**config.mk**
```make
export PLATFORM = asap7
export DESIGN_NAME = i2c_smb_alert_rsp
export DESIGN_NICKNAME = d
export VERILOG_FILES = /design/src/rtl/i2c_pkg.sv /design/src/rtl/i2c_bus_mon.sv /design/src/rtl/i2c_smb_alert_rsp.sv
export SDC_FILE = /design/constraint.sdc
export NUM_CORES = 1
export LEC_CHECK = 0
export BUFFER_PORTS_ARGS = -buffer_cell BUFx2_ASAP7_75t_R
export CAP_MARGIN = 20
export CORE_MARGIN = 0.5
export CORE_UTILIZATION = 41
export CORNER = BC
export DETAILED_ROUTE_END_ITERATION = 8
export GPL_TIMING_DRIVEN = 0
export PLACE_DENSITY = 0.69
export SLEW_MARGIN = 30
export SYNTH_ARGS = -nofsm -noshare
export SYNTH_HDL_FRONTEND = slang
export SYNTH_SLANG_ARGS = --single-unit
```
**constraint.sdc**
```tcl
# times in ps, capacitances in fF
create_clock -name clk_i -period 190 [get_ports clk_i]
set_input_delay 38 -clock clk_i [delete_from_list [all_inputs] [get_ports clk_i]]
set_output_delay 38 -clock clk_i [all_outputs]
set_load 2 [all_outputs]
```
**src/rtl/i2c_pkg.sv**
```systemverilog
// Shared I2C/SMBus definitions: FSM state codes,
// default Alert Response Address and bus-event bundle.
package i2c_pkg;

  localparam logic [2:0] ST_IDLE  = 3'd0;
  localparam logic [2:0] ST_ALERT = 3'd1;
  localparam logic [2:0] ST_ADDR  = 3'd2;
  localparam logic [2:0] ST_AACK  = 3'd3;
  localparam logic [2:0] ST_DATA  = 3'd4;
  localparam logic [2:0] ST_MACK  = 3'd5;

  localparam logic [6:0] ARA_DEFAULT = 7'h0C;

  typedef struct packed {
    logic start;
    logic stop;
    logic scl_rise;
    logic scl_fall;
    logic sda;
  } bus_evt_t;

  function automatic logic maj3(input logic [2:0] v);
    return (v[0] & v[1]) | (v[0] & v[2]) | (v[1] & v[2]);
  endfunction

endpackage

```
**src/rtl/i2c_bus_mon.sv**
```systemverilog
// SCL/SDA synchronizer and START/STOP/SCL-edge detector.
// I2C_ALERT_GLITCH_FLT_EN adds a 3-sample majority filter.
module i2c_bus_mon
  import i2c_pkg::*;
(
  input  logic     clk_i,
  input  logic     rstn_i,
  input  logic     scl_i,
  input  logic     sda_i,
  output bus_evt_t evt
);

  logic [1:0] scl_sync;
  logic [1:0] sda_sync;
  logic       scl_cur;
  logic       sda_cur;
  logic       scl_prev;
  logic       sda_prev;

  // two-flop synchronizers, reset to released bus
  always_ff @(posedge clk_i or negedge rstn_i) begin
    if (!rstn_i) begin
      scl_sync <= 2'b11;
      sda_sync <= 2'b11;
    end else begin
      scl_sync <= {scl_sync[0], scl_i};
      sda_sync <= {sda_sync[0], sda_i};
    end
  end

`ifdef I2C_ALERT_GLITCH_FLT_EN
  logic [1:0] scl_hist;
  logic [1:0] sda_hist;

  // history for majority vote over three samples
  always_ff @(posedge clk_i or negedge rstn_i) begin
    if (!rstn_i) begin
      scl_hist <= 2'b11;
      sda_hist <= 2'b11;
    end else begin
      scl_hist <= {scl_hist[0], scl_sync[1]};
      sda_hist <= {sda_hist[0], sda_sync[1]};
    end
  end

  assign scl_cur = maj3({scl_hist, scl_sync[1]});
  assign sda_cur = maj3({sda_hist, sda_sync[1]});
`else
  assign scl_cur = scl_sync[1];
  assign sda_cur = sda_sync[1];
`endif

  // previous sample for edge detection
  always_ff @(posedge clk_i or negedge rstn_i) begin
    if (!rstn_i) begin
      scl_prev <= 1'b1;
      sda_prev <= 1'b1;
    end else begin
      scl_prev <= scl_cur;
      sda_prev <= sda_cur;
    end
  end

  // SDA transitions while SCL stays high mark START/STOP
  always_comb begin
    evt          = '0;
    evt.start    = scl_cur & scl_prev
                 & sda_prev & ~sda_cur;
    evt.stop     = scl_cur & scl_prev
                 & ~sda_prev & sda_cur;
    evt.scl_rise = scl_cur & ~scl_prev;
    evt.scl_fall = ~scl_cur & scl_prev;
    evt.sda      = sda_cur;
  end

endmodule

```
**src/rtl/i2c_smb_alert_rsp.sv**
```systemverilog
// SMBus device-side alert responder: SMBALERT#, ARA ACK,
// address return with arbitration. I2C_ALERT_GLITCH_FLT_EN.
module i2c_smb_alert_rsp
  import i2c_pkg::*;
#(
  parameter logic [6:0] ARA_ADDR = ARA_DEFAULT,
  parameter logic       RSP_LSB  = 1'b0
) (
  input  logic       clk_i,
  input  logic       rstn_i,
  input  logic       rw_smbus_i,
  input  logic       rw_alert_i,
  input  logic [6:0] rw_oar_i,
  input  logic       scl_i,
  input  logic       sda_i,
  output logic       sda_oe_o,
  output logic       smb_alert_oe_o,
  output logic       alert_done_o,
  output logic       alert_arlo_o,
  output logic       busy_o
);

  bus_evt_t evt;

  logic [2:0] state, n_state;
  logic [6:0] sh, n_sh;
  logic [7:0] tx, n_tx;
  logic [2:0] cnt, n_cnt;
  logic       ph, n_ph;
  logic       n_sda_oe;
  logic       n_done;
  logic       n_arlo;

  i2c_bus_mon u_mon (
    .clk_i  (clk_i),
    .rstn_i (rstn_i),
    .scl_i  (scl_i),
    .sda_i  (sda_i),
    .evt    (evt)
  );

  // next-state: bus events override, then per-state bit handling
  always_comb begin
    n_state  = state;
    n_sh     = sh;
    n_tx     = tx;
    n_cnt    = cnt;
    n_ph     = ph;
    n_sda_oe = sda_oe_o;
    n_done   = 1'b0;
    n_arlo   = 1'b0;
    if (!rw_smbus_i) begin
      n_state  = ST_IDLE;
      n_sda_oe = 1'b0;
      n_cnt    = 3'd0;
      n_ph     = 1'b0;
    end else if (evt.stop) begin
      n_sda_oe = 1'b0;
      n_state  = rw_alert_i ? ST_ALERT : ST_IDLE;
    end else if (evt.start && state != ST_IDLE) begin
      n_state  = ST_ADDR;
      n_sda_oe = 1'b0;
      n_cnt    = 3'd0;
      n_sh     = 7'd0;
    end else begin
      unique case (state)
        ST_IDLE: begin
          if (rw_alert_i) n_state = ST_ALERT;
        end
        ST_ALERT: begin
          if (!rw_alert_i) n_state = ST_IDLE;
        end
        ST_ADDR: begin
          if (evt.scl_rise) begin
            n_sh = {sh[5:0], evt.sda};
            if (cnt == 3'd7) begin
              if ({sh, evt.sda} == {ARA_ADDR, 1'b1}) begin
                n_state = ST_AACK;
                n_ph    = 1'b0;
              end else begin
                n_state = ST_ALERT;
              end
            end else begin
              n_cnt = cnt + 3'd1;
            end
          end
        end
        ST_AACK: begin
          if (evt.scl_fall) begin
            if (ph) begin
              n_state  = ST_DATA;
              n_tx     = {rw_oar_i, RSP_LSB};
              n_sda_oe = ~rw_oar_i[6];
              n_cnt    = 3'd0;
            end else begin
              n_sda_oe = 1'b1;
            end
          end else if (evt.scl_rise) begin
            n_ph = 1'b1;
          end
        end
        ST_DATA: begin
          if (evt.scl_rise) begin
            if (tx[7] && !evt.sda) begin
              n_arlo   = 1'b1;
              n_sda_oe = 1'b0;
              n_state  = ST_ALERT;
            end else if (cnt == 3'd7) begin
              n_state = ST_MACK;
            end else begin
              n_cnt = cnt + 3'd1;
            end
          end else if (evt.scl_fall) begin
            n_tx     = {tx[6:0], 1'b0};
            n_sda_oe = ~tx[6];
          end
        end
        ST_MACK: begin
          if (evt.scl_fall) begin
            n_sda_oe = 1'b0;
          end else if (evt.scl_rise) begin
            n_done  = 1'b1;
            n_state = ST_IDLE;
          end
        end
        default: begin
          n_state  = ST_IDLE;
          n_sda_oe = 1'b0;
        end
      endcase
    end
  end

  // state, shifters and registered outputs
  always_ff @(posedge clk_i or negedge rstn_i) begin
    if (!rstn_i) begin
      state          <= ST_IDLE;
      sh             <= 7'd0;
      tx             <= 8'd0;
      cnt            <= 3'd0;
      ph             <= 1'b0;
      sda_oe_o       <= 1'b0;
      smb_alert_oe_o <= 1'b0;
      alert_done_o   <= 1'b0;
      alert_arlo_o   <= 1'b0;
    end else begin
      state          <= n_state;
      sh             <= n_sh;
      tx             <= n_tx;
      cnt            <= n_cnt;
      ph             <= n_ph;
      sda_oe_o       <= n_sda_oe;
      smb_alert_oe_o <= (n_state != ST_IDLE);
      alert_done_o   <= n_done;
      alert_arlo_o   <= n_arlo;
    end
  end

  assign busy_o = (state != ST_IDLE)
               && (state != ST_ALERT);

endmodule
```
* Word level (Yosys, flattened, before mapping)
Cells that the tools add are included.
** Operators by class
- Bitwise gates (word level) :: 15
- Add/subtract/negate cells :: 1
- Equality and inequality tests :: 31
- Muxes and demuxes :: 66
- Reductions and logical operators :: 16
** Operators by type and width (number)
- 2-to-1 mux 3 bit :: 23
- 2-to-1 mux 8 bit :: 4
- 2-to-1 mux 1 bit :: 30
- 2-to-1 mux 7 bit :: 3
- inequality test 4 bit (second input constant) :: 5
- one-hot mux 3 bit (6 select lines) :: 1
- one-hot mux 8 bit (2 select lines) :: 1
- AND reduction 8 bit :: 2
- inequality test 3 bit (second input constant) :: 5
- inequality test 2 bit (second input constant) :: 6
- inequality test 6 bit (second input constant) :: 2
- inequality test 5 bit (second input constant) :: 2
- equality test 3 bit (second input constant) :: 3
- one-hot mux 3 bit (3 select lines) :: 1
- equality test 8 x 5 -> 1 bit (second input constant) :: 1
- NOT 1 bit :: 8
- AND 1 bit :: 7
- AND reduction 7 bit :: 1
- equality test 3 x 2 -> 1 bit (second input constant) :: 2
- inequality test 3 x 1 -> 1 bit (second input constant) :: 2
- nonzero test 2 bit :: 3
- nonzero test 3 bit :: 2
- inequality test 5 x 1 -> 1 bit (second input constant) :: 1
- AND reduction 5 bit :: 1
- other kinds (11) :: 13
** Word-level totals
- Input port bits :: 13
- Output and inout port bits :: 5
- Word-level logic and storage cells :: 142
- Register bits :: 32

* Logic depth before layout (Yosys ltp)
Gate-level depths: netlist of run 1.
- Depth in word-level cells :: 9
- Depth in mapped cells :: 9
- Depth with buffers taken out :: 6

* Hierarchy
Synthesis of run 1 repeated with hierarchy kept, for this count alone.
** Unflattened totals
- Cell total of the unflattened synthesis :: 187
- Area, all modules :: 26.259 µm²
** Modules (own cells, without submodules)
- i2c_smb_alert_rsp :: area an instance 23.153 µm², sequential area each 9.477 µm², cells each 169, times used 1
- i2c_bus_mon :: area an instance 3.106 µm², sequential area each 2.274 µm², cells each 18, times used 1

* Worst setup path after synthesis of run 1
No wires, ideal clock.
- Path type :: reg-to-reg
- Start point :: register state[1]
- End point :: register sh[0]
- Clock period less this slack :: 214.9 ps
- Required time :: 175.4 ps
- Arrival :: 200.3 ps
- Cell stages (with the launch flop) :: 10
- Setup slack :: -24.9 ps
- Path buffers :: 3
- Library setup time :: 14.6 ps
- Cells stage by stage :: DFFASRHQNx1 -> BUFx6f -> NAND3x1 -> AND4x1 -> BUFx6f -> AOI21x1 -> OR3x2 -> BUFx6f -> NAND2x1 -> OA21x2
** On the way
- Longest elaborated chain between the ends :: 4
- Elaborated cells on any way between the ends :: 7
- Those cells by class :: 1 x eq/ne; 1 x mux; 5 x reduce/logical
** Ends and longest elaborated chain
- from (decl) :: line i2c_smb_alert_rsp.sv:25 : logic [2:0] state, n_state;
- from (signal assigned) :: line i2c_smb_alert_rsp.sv:147 : state <= n_state;
- nonzero test 3 bit :: line i2c_smb_alert_rsp.sv:60 : end else if (evt.start && state != ST_IDLE) begin
- logical AND 1 bit :: line i2c_smb_alert_rsp.sv:60
- nonzero test 2 bit (no line)
- AND reduction 4 bit (no line)
- to (signal assigned) :: line i2c_smb_alert_rsp.sv:148 : sh <= n_sh;
- to (decl) :: line i2c_smb_alert_rsp.sv:26 : logic [6:0] sh, n_sh;
Several ways; a longest one is shown, not always the timed one.
A chain may end at the register's enable or synchronous reset.

* Worst setup path in the final report of run 1
- Start point :: register state[2]
- End point :: register cnt[2]
** On the way
- Longest elaborated chain between the ends :: 5
- Elaborated cells on any way between the ends :: 16
- Those cells by class :: 9 x eq/ne; 4 x mux; 3 x reduce/logical
** Ends and longest elaborated chain
- equality test 3 bit (tied with other cells) :: line i2c_smb_alert_rsp.sv:66 : unique case (state)
- one-hot mux 3 bit (3 select lines) or logical AND 1 bit (tied branches) :: line i2c_smb_alert_rsp.sv:66, i2c_smb_alert_rsp.sv:60
- 2-to-1 mux 3 bit :: line i2c_smb_alert_rsp.sv:60
- 2-to-1 mux 3 bit :: line i2c_smb_alert_rsp.sv:57 : end else if (evt.stop) begin
- 2-to-1 mux 3 bit :: line i2c_smb_alert_rsp.sv:52 : if (!rw_smbus_i) begin
- to (signal assigned) :: line i2c_smb_alert_rsp.sv:150 : cnt <= n_cnt;
- to (decl) :: line i2c_smb_alert_rsp.sv:28 : logic [2:0] cnt, n_cnt;
Several ways; a longest one is shown, not always the timed one. The select of a mux whose other input is x is not followed.

==> metrics.yaml, run 1 <==
outcome:
  status: "finished with violations"
  violations: "setup timing"
critical_path:
  reg2reg_depth: 7
  critPathCaptureType: "flop"
  start_kind: "flop"
  r2r-start: "state[2]$_DFF_PN0_"
  reg2reg_slack_ps: -11
  r2r_end: "cnt[2]$_DFFE_PN0P_"
  critical_path_class: "reg -> reg"
  cp.arrival_ps: 225
  cp_max_fo: 8
  cp.required_ps: 214
  crit_start: "state[2]$_DFF_PN0_"
drt:
  route.detailed.drc: 0
  dr.first_iter.drc_count: 23
  totalWireLength_um: 501
  antenna_left: 0
  wl_per_cell_um: 1.56
  via_per_inst: 6.27
  dr.pass1.iters: 4
  via_count: 2019
place:
  preCtsSetupSlack_ps: -30.2
  dpl_cell_area_um2: 31.4
  hpwl_um: 351
  port_buffers: 17
  placed_cells: 295
  gp_congestion: 0.537
clocking:
  clk_pin_slew_ps: 20
  numCtsBuffers: 5
  clk_latency_ps: 37
  h-tree-depth: 2
  cts_max_path_buffers: 2
  root_buffer: "BUFx2"
  tritoncts: "built"
  clkSinkCount: 31
global_route:
  grt.total_usage: 0.0817
  first_global_vias: 1898
  grt_use_m4: 0.0196
  grt_max_degree: 32
  grt_overflow_total: 0
  grt_pass1_wl_um: 816
  use_m3: 0.172
  top_usage_layer: "M2"
  use_m2: 0.177
yosys:
  ys_types: 31
  synthArstFlopShare: 1.00
  syn_area_um2: 27.0
  yosysWarnings: 1
  synth-seq-cells: 31
  synth_ff_type: "DFFASRHQNx1"
  ys_seq_area_frac: 0.435
  avgSynthCellArea_um2: 0.142
  synth_cells: 190
sta:
  finClkSkew_ps: 2.86
  rsz0062_at_grt: "true"
  setup_violations: 10
  fin_setup_tns_ps: -64.2
  slew_headroom: 0.669
  hold_ws_ps: 9.90
  tightest_slew_ps: 106
  drv_slew: 0
  finalCritPeriodShare: 1.06
  setup_ws_ps: -11.4
  fmax_mhz: 4970
  fin_crit_ps: 201
  hold_viol: 0
flow_run:
  drv_cap: 0
floorplanning:
  fp-row-count: 29
  ios: 18
  dieWidth_um: 9.12
  dieArea_um2: 83.1
  chipHeight_um: 9.12
  initial_utilization: 0.429
  coreArea_um2: 63.0
min_path:
  hold_path_depth: 2
  min-delay-start: "sda_i"
  hp-class: "in -> reg"
  min_to: "u_mon.sda_sync[0]$_DFF_PN1_"
finish:
  area_growth_pct: 29.2
  final_design_area_no_fill_um2: 34.9
  drive_above_1_share: 0.405
  num-nets-final: 276
  postLayoutCoreUtil: 0.554
  diodes: 0
  fin_cells: 322
power:
  p_leak_nw: 21.4
  power.density_nw_per_um2: 14100
  max-vdd-ir-drop_v: 0.00352
  totalPowerFinal_uw: 492
[placed cells by master (no fill, tap or decap), drive strengths merged]
master | netlist | routed
AND2 | 7 | 7
AND3 | 7 | 7
AND4 | 10 | 10
AND5 | 1 | 1
AO21 | 8 | 8
AO22 | 1 | 1
AO221 | 2 | 2
AO31 | 1 | 1
AO32 | 4 | 4
AOI21 | 9 | 9
AOI211 | 1 | 1
AOI22 | 1 | 1
BUF | 13 | 57
DFFASRHQN | 31 | 31
INV | 20 | 20
NAND2 | 23 | 23
NAND3 | 1 | 1
NOR2 | 15 | 15
OA21 | 12 | 12
OA211 | 11 | 11
OR3 | 7 | 7
OR4 | 2 | 2
OR5 | 1 | 1
TIEHI | 1 | 31
XOR2 | 1 | 1
[Yosys cell counts (2+ instances only)]
cell type / number / area share
AND2x2: 6 / 0.019
AND3x1: 7 / 0.023
DFFASRHQNx1: 31 / 0.44
BUFx2: 4 / 0.011
AOI21x1: 9 / 0.039
OR3x1: 6 / 0.019
AND4x1: 10 / 0.038
OA21x2: 12 / 0.045
NOR2x1: 15 / 0.049
AO21x1: 8 / 0.026
INVx1: 19 / 0.031
AO32x1: 4 / 0.017
NAND2x1: 23 / 0.075
AO221x1: 2 / 0.011
OA211x2: 11 / 0.048
BUFx6f: 8 / 0.043
[worst max-delay path, stage by stage, from the launching register on]
cell         delay [ps]
DFFASRHQNx1          44
BUFx6f               17
BUFx12f              14
XOR2x2               25
AND3x1               18
OA211x2              27
AND4x1               24
OA21x2               16
[logic make-up (layout without fill, tap and decap cells)]
kind of cell | after synthesis | in the layout | synth area share
compound gates | 50 | 50 | 0.211
flops | 31 | 31 | 0.435
buf+inv | 33 | 77 | 0.0918
simple gates | 74 | 74 | 0.254
other cells | 1 | 31 | 0.00162
xor+xnor | 1 | 1 | 0.00594
[sequential cells by signal (all words and copies together), names as in the netlist]
signal	flops
sh	7
tx	7
cnt	3
state	3
u_mon.scl_sync	2
u_mon.sda_sync	2
alert_arlo_o	1
alert_done_o	1
ph	1
sda_oe_o	1
smb_alert_oe_o	1
u_mon.scl_prev	1
u_mon.sda_prev	1
[report_power, final]
group	switching [mW]	total, mW	internal, mW
Sequential	0.0216	0.224	0.202
Clock	0.0799	0.164	0.0839
Combinational	0.0481	0.104	0.0559
[area by class of cell]
type	instances	area, um^2
multi-input cells	125	13.6
inverters	20	0.948
plain buffers	10	1.27
fillers	335	28.1
tie cells	31	1.36
clock buffers	8	0.744
repair buffers	39	3.54
well taps	58	1.69
flip-flops and latches	31	11.8
[per-layer routing]
layer | wire, um | vias up | share of wire
M2 | 178 | 1123 | 0.36
M6 | 3 | 0 | 0.0060
M7 | 0 | - | 0
M5 | 13 | 3 | 0.026
M3 | 264 | 104 | 0.53
M4 | 40 | 18 | 0.080
M1 | - | 771 | -
[how the worst max path moves through the flow]
stage	slack [ps]	to	depth (start not counted)
after CTS	-12	sh[5]$_DFFE_PN0P_	9
final	-11	cnt[2]$_DFFE_PN0P_	7
after floorplan	-19	sh[0]$_DFFE_PN0P_	9
after global routing	-11	cnt[2]$_DFFE_PN0P_	7
after detailed placement	-30	sh[5]$_DFFE_PN0P_	9
after global placement	-29	sh[5]$_DFFE_PN0P_	9
[what timing repair did]
item | CTS | global route
setup buffers | 17 | 3
hold endpoints to repair | 2 | 0
endpoints found under the setup margin | 19 | 22
pin swaps | 8 | 16
gates cloned | 0 | 0
hold buffers | 2 | 0
gates resized for setup | 9 | 16
Power figures use the tool's default switching activity.
==> inputs of run 2 (changes only) <==
--- a/config.mk
+++ b/config.mk
@@ -10,10 +10,11 @@
 export CORE_MARGIN = 0.5
 export CORE_UTILIZATION = 41
 export CORNER = BC
+export CTS_BUF_LIST = BUFx4_ASAP7_75t_R BUFx8_ASAP7_75t_R BUFx16f_ASAP7_75t_R
 export DETAILED_ROUTE_END_ITERATION = 8
 export GPL_TIMING_DRIVEN = 0
 export PLACE_DENSITY = 0.69
-export SLEW_MARGIN = 30
+export SLEW_MARGIN = 10
 export SYNTH_ARGS = -nofsm -noshare
 export SYNTH_HDL_FRONTEND = slang
 export SYNTH_SLANG_ARGS = --single-unit
==> metrics.yaml, run 2 (synthesis results as in run 1) <==
sta:
  finClkSkew_ps: 2.18  # was 2.86 ps
  drv_slew: 0  # unchanged
  fin_setup_tns_ps: -46.1  # was -64.2 ps
  slew_headroom: 0.672  # was 0.669
  finalCritPeriodShare: 1.05  # was 1.06
  rsz0062_at_grt: "true"  # unchanged
  fmax_mhz: 5020  # was 4970 MHz
  setup_violations: 10  # unchanged
  setup_ws_ps: -9.27  # was -11.4 ps
  hold_viol: 0  # unchanged
  tightest_slew_ps: 105  # was 106 ps
  fin_crit_ps: 199  # was 201 ps
drt:
  route.detailed.drc: 0  # unchanged
  wl_per_cell_um: 1.56  # about the same
  via_per_inst: 6.16  # was 6.27
  antenna_left: 0  # unchanged
  dr.first_iter.drc_count: 24  # was 23
  dr.pass1.iters: 3  # was 4
  via_count: 1990  # was 2,019
  totalWireLength_um: 504  # was 501 um
power:
  power.internal_uw: 350  # was 342 uW
  combPwrFrac: 0.211  # was 0.212
  sw_frac_of_total: 0.301  # was 0.304
  totalPowerFinal_uw: 501  # was 492 uW
  p_clk_frac: 0.339  # was 0.333
  p_leak_nw: 21.6  # was 21.4 nW
  max-vdd-ir-drop_v: 0.00324  # was 0.00352 V
  share_seq_of_total_power: 0.450  # was 0.455
  switchingPower_uw: 151  # was 150 uW
  power.density_nw_per_um2: 14300  # was 14,100 nW/um^2
clocking:
  root_buffer: "BUFx4"  # was BUFx2
  h-tree-depth: 2  # unchanged
  numCtsBuffers: 5  # unchanged
  clk_latency_ps: 40  # was 37 ps
  cts_max_path_buffers: 2  # unchanged
  clkSinkCount: 31  # unchanged
  clk_pin_slew_ps: 14  # was 20 ps
  tritoncts: "built"  # unchanged
floorplanning:
  fp-row-count: 29  # unchanged
  dieWidth_um: 9.12  # unchanged
  initial_utilization: 0.429  # unchanged
  chipHeight_um: 9.12  # unchanged
  dieArea_um2: 83.1  # unchanged
  ios: 18  # unchanged
  coreArea_um2: 63.0  # unchanged
outcome:
  violations: "setup timing"  # unchanged
  status: "finished with violations"  # unchanged
critical_path:
  critPathCaptureType: "flop"  # unchanged
  slowest_delay_ps: 43  # was 44 ps
  cp.buffers_inverters: 2  # unchanged
  cp.required_ps: 217  # was 214 ps
  cp.arrival_ps: 226  # was 225 ps
  reg2reg_slack_ps: -9  # was -11 ps
  cp_max_fo: 8  # unchanged
  crit_chain: "BUFx6f > BUFx12f > XOR2x2 > AND3x1 > OA211x2 > AND4x1 > OA21x2"  # unchanged
  critical_path.slowest_cell: "DFFASRHQNx1"  # unchanged
  critical_path_class: "reg -> reg"  # unchanged
  start_kind: "flop"  # unchanged
  cp_top_family: "compound AO/OA/AOI/OAI gates"  # was flip-flops
global_route:
  grt_overflow_total: 0  # unchanged
  grt_pass1_wl_um: 819  # was 816 um
  grt.total_usage: 0.0817  # about the same
  grt_max_degree: 32  # unchanged
  first_global_vias: 1886  # was 1,898
finish:
  drive_above_1_share: 0.404  # was 0.405
  num-nets-final: 277  # was 276
  reg_top3: "sh (7), tx (7)"  # unchanged
  area_growth_pct: 29.9  # was 29.2%
  layout_common_cells: "31 x DFFASRHQNx1, 31 x TIEHIx1, 20 x BUFx2"  # was 31 x DFFASRHQNx1, 31 x TIEHIx1, 27 x BUFx2
  diodes: 0  # unchanged
place:
  port_buffers: 17  # unchanged
  hpwl_um: 351  # unchanged
  gp_congestion: 0.537  # unchanged
min_path:
  hp-class: "in -> reg"  # unchanged
flow_run:
  drv_cap: 0  # unchanged
-- run 2: changes by cell type in the layout (fill, tap and decap cells not counted), sizes merged --
cell	previous run	this run
INV	20	21
-- run 2: final cells by class --
type                            instances  area [um^2]
Fill cell                             336         27.9
Multi-Input combinational cell        125         13.5
Sequential cell                        31         11.8
Timing Repair Buffer                   40         3.72
Tap cell                               58         1.69
Tie cell                               31         1.36
Buffer                                 10         1.27
Inverter                               20        0.991
Clock buffer                            7        0.714
Clock inverter                          1       0.0583
-- run 2: power by group through the flow --
stage | logic (mW) | clock network, mW | registers (mW)
finish | 0.106 | 0.170 | 0.225
global placement | 0.0890 | 0 | 0.226
floorplan | 0.0727 | 0 | 0.224
detailed placement | 0.0895 | 0 | 0.226
global route | 0.110 | 0.180 | 0.226
CTS | 0.0997 | 0.172 | 0.222
-- run 2: what timing repair did --
item | CTS | global route
gates cloned | 0 | 0
resized for setup | 16 | 16
pin swaps | 13 | 14
endpoints found under the hold margin | 2 | 0
setup endpoints to repair | 19 | 19
setup buffers | 19 | 3
hold buffers | 2 | 0
-- run 2: per-layer routing --
layer | GRT usage | wire, um | vias up | share of wire
M5 | 0.0241 | 10 | 0 | 0.020
M3 | 0.176 | 269 | 101 | 0.53
M1 | - | - | 773 | -
M6 | 0 | 0 | 0 | 0
M2 | 0.175 | 184 | 1099 | 0.37
M7 | 0 | 0 | - | 0
M4 | 0.0196 | 40 | 17 | 0.079
-- run 2: per-stage QoR --
stage / util / cell area, um^2 / worst slack (ps) / hold slack, ps / instances
after CTS: 0.545 / 34.4 / -10.8 / 7.27 / 322
after floorplan: - / 28.5 / -19.3 / 12.2 / 220
after global routing: 0.557 / 35.1 / -10.1 / 6.36 / 323
final: 0.557 / 35.1 / -9.27 / 7.94 / 323
after global placement: 0.498 / 31.4 / -28.8 / 31.0 / 295
after detailed placement: 0.498 / 31.4 / -30.2 / 31.3 / 295
-- run 2: final timing paths --
path                                              from                     endpoint  cells after the start
max                                 state[2]$_DFF_PN0_           cnt[2]$_DFFE_PN0P_                      7
max in group asynchronous                       rstn_i     u_mon.sda_prev$_DFF_PN1_                      1
max reg2reg                         state[2]$_DFF_PN0_           cnt[2]$_DFFE_PN0P_                      7
min reg2reg                u_mon.sda_sync[0]$_DFF_PN1_  u_mon.sda_sync[1]$_DFF_PN1_                      1
min in group asynchronous                       rstn_i           cnt[1]$_DFFE_PN0P_                      1
min                                              sda_i  u_mon.sda_sync[0]$_DFF_PN1_                      2
==> inputs of run 3 (changes only) <==
--- a/config.mk
+++ b/config.mk
@@ -8,12 +8,12 @@
 export BUFFER_PORTS_ARGS = -buffer_cell BUFx2_ASAP7_75t_R
 export CAP_MARGIN = 20
 export CORE_MARGIN = 0.5
-export CORE_UTILIZATION = 41
+export CORE_UTILIZATION = 54
 export CORNER = BC
 export CTS_BUF_LIST = BUFx4_ASAP7_75t_R BUFx8_ASAP7_75t_R BUFx16f_ASAP7_75t_R
 export DETAILED_ROUTE_END_ITERATION = 8
 export GPL_TIMING_DRIVEN = 0
-export PLACE_DENSITY = 0.69
+export PLACE_DENSITY = 0.84
 export SLEW_MARGIN = 10
 export SYNTH_ARGS = -nofsm -noshare
 export SYNTH_HDL_FRONTEND = slang
==> metrics.yaml, run 3 (synthesis results as in run 1) <==
critical_path:
  cp_max_fo: 6  # was 8
  start_kind: "flop"  # unchanged
  crit_chain: "BUFx6f > BUFx3 > OR3x1 > AOI22x1 > OA211x2 > AND4x1 > OA21x2"  # was BUFx6f > BUFx12f > XOR2x2 > AND3x1 > OA211x2 > AND4x1 > OA21x2
  slowest_delay_ps: 43  # about the same
  crit_cells: 7  # unchanged
  critical_path_class: "reg -> reg"  # unchanged
  reg2reg_depth: 7  # unchanged
  critPathCaptureType: "flop"  # unchanged
  cp.arrival_ps: 227  # was 226 ps
  critical_path.slowest_cell: "DFFASRHQNx1"  # unchanged
  cp.required_ps: 218  # was 217 ps
  cp.buffers_inverters: 2  # unchanged
  cp_top_family: "compound AO/OA/AOI/OAI gates"  # unchanged
outcome:
  violations: "setup timing"  # unchanged
  status: "finished with violations"  # unchanged
clocking:
  clkSinkCount: 31  # unchanged
  clk_latency_ps: 40  # about the same
  h-tree-depth: 2  # unchanged
  numCtsBuffers: 5  # unchanged
  tritoncts: "built"  # unchanged
  cts_max_path_buffers: 2  # unchanged
  clk_pin_slew_ps: 14  # about the same
  root_buffer: "BUFx4"  # unchanged
finish:
  drive_above_1_share: 0.408  # was 0.404
  num-nets-final: 280  # was 277
  diodes: 0  # unchanged
  layout_common_cells: "31 x DFFASRHQNx1, 31 x TIEHIx1, 20 x BUFx2, 20 x BUFx3, 17 x NAND2x1"  # was 31 x DFFASRHQNx1, 31 x TIEHIx1, 20 x BUFx2
  area_growth_pct: 30.0  # was 29.9%
  reg_top3: "sh (7), tx (7)"  # unchanged
  filler_cell_count: 256  # was 336
power:
  power.density_nw_per_um2: 14300  # about the same
  max-vdd-ir-drop_v: 0.00478  # was 0.00324 V
  p_leak_nw: 22.1  # was 21.6 nW
  totalPowerFinal_uw: 501  # about the same
drt:
  route.detailed.drc: 0  # unchanged
  antenna_left: 0  # unchanged
  totalWireLength_um: 504  # unchanged
  wl_per_cell_um: 1.58  # was 1.56 um
  via_count: 2046  # was 1,990
  dr.first_iter.drc_count: 47  # was 24
  dr.pass1.iters: 2  # was 3
  via_per_inst: 6.41  # was 6.16
global_route:
  first_global_vias: 1904  # was 1,886
  grt_pass1_wl_um: 809  # was 819 um
  grt_overflow_total: 0  # unchanged
  grt.total_usage: 0.0966  # was 0.0817
  grt_max_degree: 32  # unchanged
place:
  hpwl_um: 333  # was 351 um
  gp_congestion: 0.515  # was 0.537
  port_buffers: 17  # unchanged
sta:
  drv_slew: 0  # unchanged
  hold_viol: 0  # unchanged
  fin_crit_ps: 199  # about the same
  tightest_slew_ps: 111  # was 105 ps
  finClkSkew_ps: 1.95  # was 2.18 ps
  slew_headroom: 0.654  # was 0.672
  setup_ws_ps: -9.11  # was -9.27 ps
  hold_ws_ps: 7.52  # was 7.94 ps
  fmax_mhz: 5020  # about the same
  finalCritPeriodShare: 1.05  # about the same
  setup_violations: 15  # was 10
  rsz0062_at_grt: "true"  # unchanged
floorplanning:
  dieArea_um2: 65.1  # was 83.1 um^2
  fp-row-count: 26  # was 29
  chipHeight_um: 8.07  # was 9.12 um
  ios: 18  # unchanged
  initial_utilization: 0.548  # was 0.429
  coreArea_um2: 49.3  # was 63.0 um^2
  dieWidth_um: 8.07  # was 9.12 um
min_path:
  hp-class: "in -> reg"  # unchanged
  hold_path_depth: 2  # unchanged
flow_run:
  drv_cap: 0  # unchanged
==> run 3: cell count changes in the layout (fill, tap and decap cells not counted) <==
| cell | change |
|---|---|
| BUFx4f | -1 |
| BUFx8 | +1 |
| BUFx3 | +4 |
| BUFx4 | -2 |
==> run 3: final timing paths <==
check | from | to | slack (ps)
max in group asynchronous | rstn_i | u_mon.scl_prev$_DFF_PN1_ | 127
worst min-delay path | scl_i | u_mon.scl_sync[0]$_DFF_PN1_ | 8
worst max-delay path | u_mon.scl_prev$_DFF_PN1_ | cnt[1]$_DFFE_PN0P_ | -9
worst min register to register | u_mon.scl_sync[0]$_DFF_PN1_ | u_mon.scl_sync[1]$_DFF_PN1_ | 32
min in group asynchronous | rstn_i | cnt[1]$_DFFE_PN0P_ | 12
worst max register to register | u_mon.scl_prev$_DFF_PN1_ | cnt[1]$_DFFE_PN0P_ | -9
==> run 3: metal layers <==
layer,vias to the layer above,track usage,wire (um)
M7,-,0,0
M4,19,0.0227,37
M3,113,0.212,281
M5,0,0.0258,9
M2,1136,0.206,175
M6,0,0,0
M1,778,-,-
==> run 3: where the power goes <==
| group | internal (mW) | total, mW | switching, mW |
|---|---|---|---|
| Sequential | 0.203 | 0.225 | 0.0214 |
| Clock | 0.0881 | 0.169 | 0.0812 |
| Combinational | 0.0574 | 0.107 | 0.0491 |
==> run 3: stage by stage <==
step | setup TNS [ps] | instance area [um^2] | std cells | util | setup slack [ps]
detailed placement | -179 | 31.2 | 289 | 0.634 | -27.4
finish | -55.7 | 35.1 | 319 | 0.712 | -9.11
global placement | -178 | 31.2 | 289 | 0.634 | -28.6
CTS | -96.4 | 34.4 | 317 | 0.698 | -11.3
global route | -104 | 35.1 | 319 | 0.712 | -11.4
floorplan | -77.9 | 28.5 | 220 | - | -19.3
==> run 3: timing repair <==
action | in CTS | in global routing
setup buffers | 18 | 4
setup endpoints to repair | 19 | 17
pin swaps | 16 | 14
cloned | 1 | 0
hold buffers | 2 | 0
hold endpoints to repair | 2 | 0
resized for setup | 14 | 15
==> run 3: cell type report <==
cell class | count | area, um^2 | share of cell area
inverters | 20 | 0.991 | 0.0283
clock buffers | 6 | 0.685 | 0.0195
multi-input cells | 125 | 13.5 | 0.385
flip-flops and latches | 31 | 11.8 | 0.335
well taps | 52 | 1.52 | 0.0432
plain buffers | 11 | 1.36 | 0.0386
clock inverters | 1 | 0.0583 | 0.00166
repair buffers | 42 | 3.86 | 0.110
tie cells | 31 | 1.36 | 0.0386
==> run 3: worst reg2reg max path: cells and delay by family (launching register included) <==
kind            cells  stage delay, ps
flops               1              43
compound gates      3              56
buf+inv             2              35
simple gates        2              53
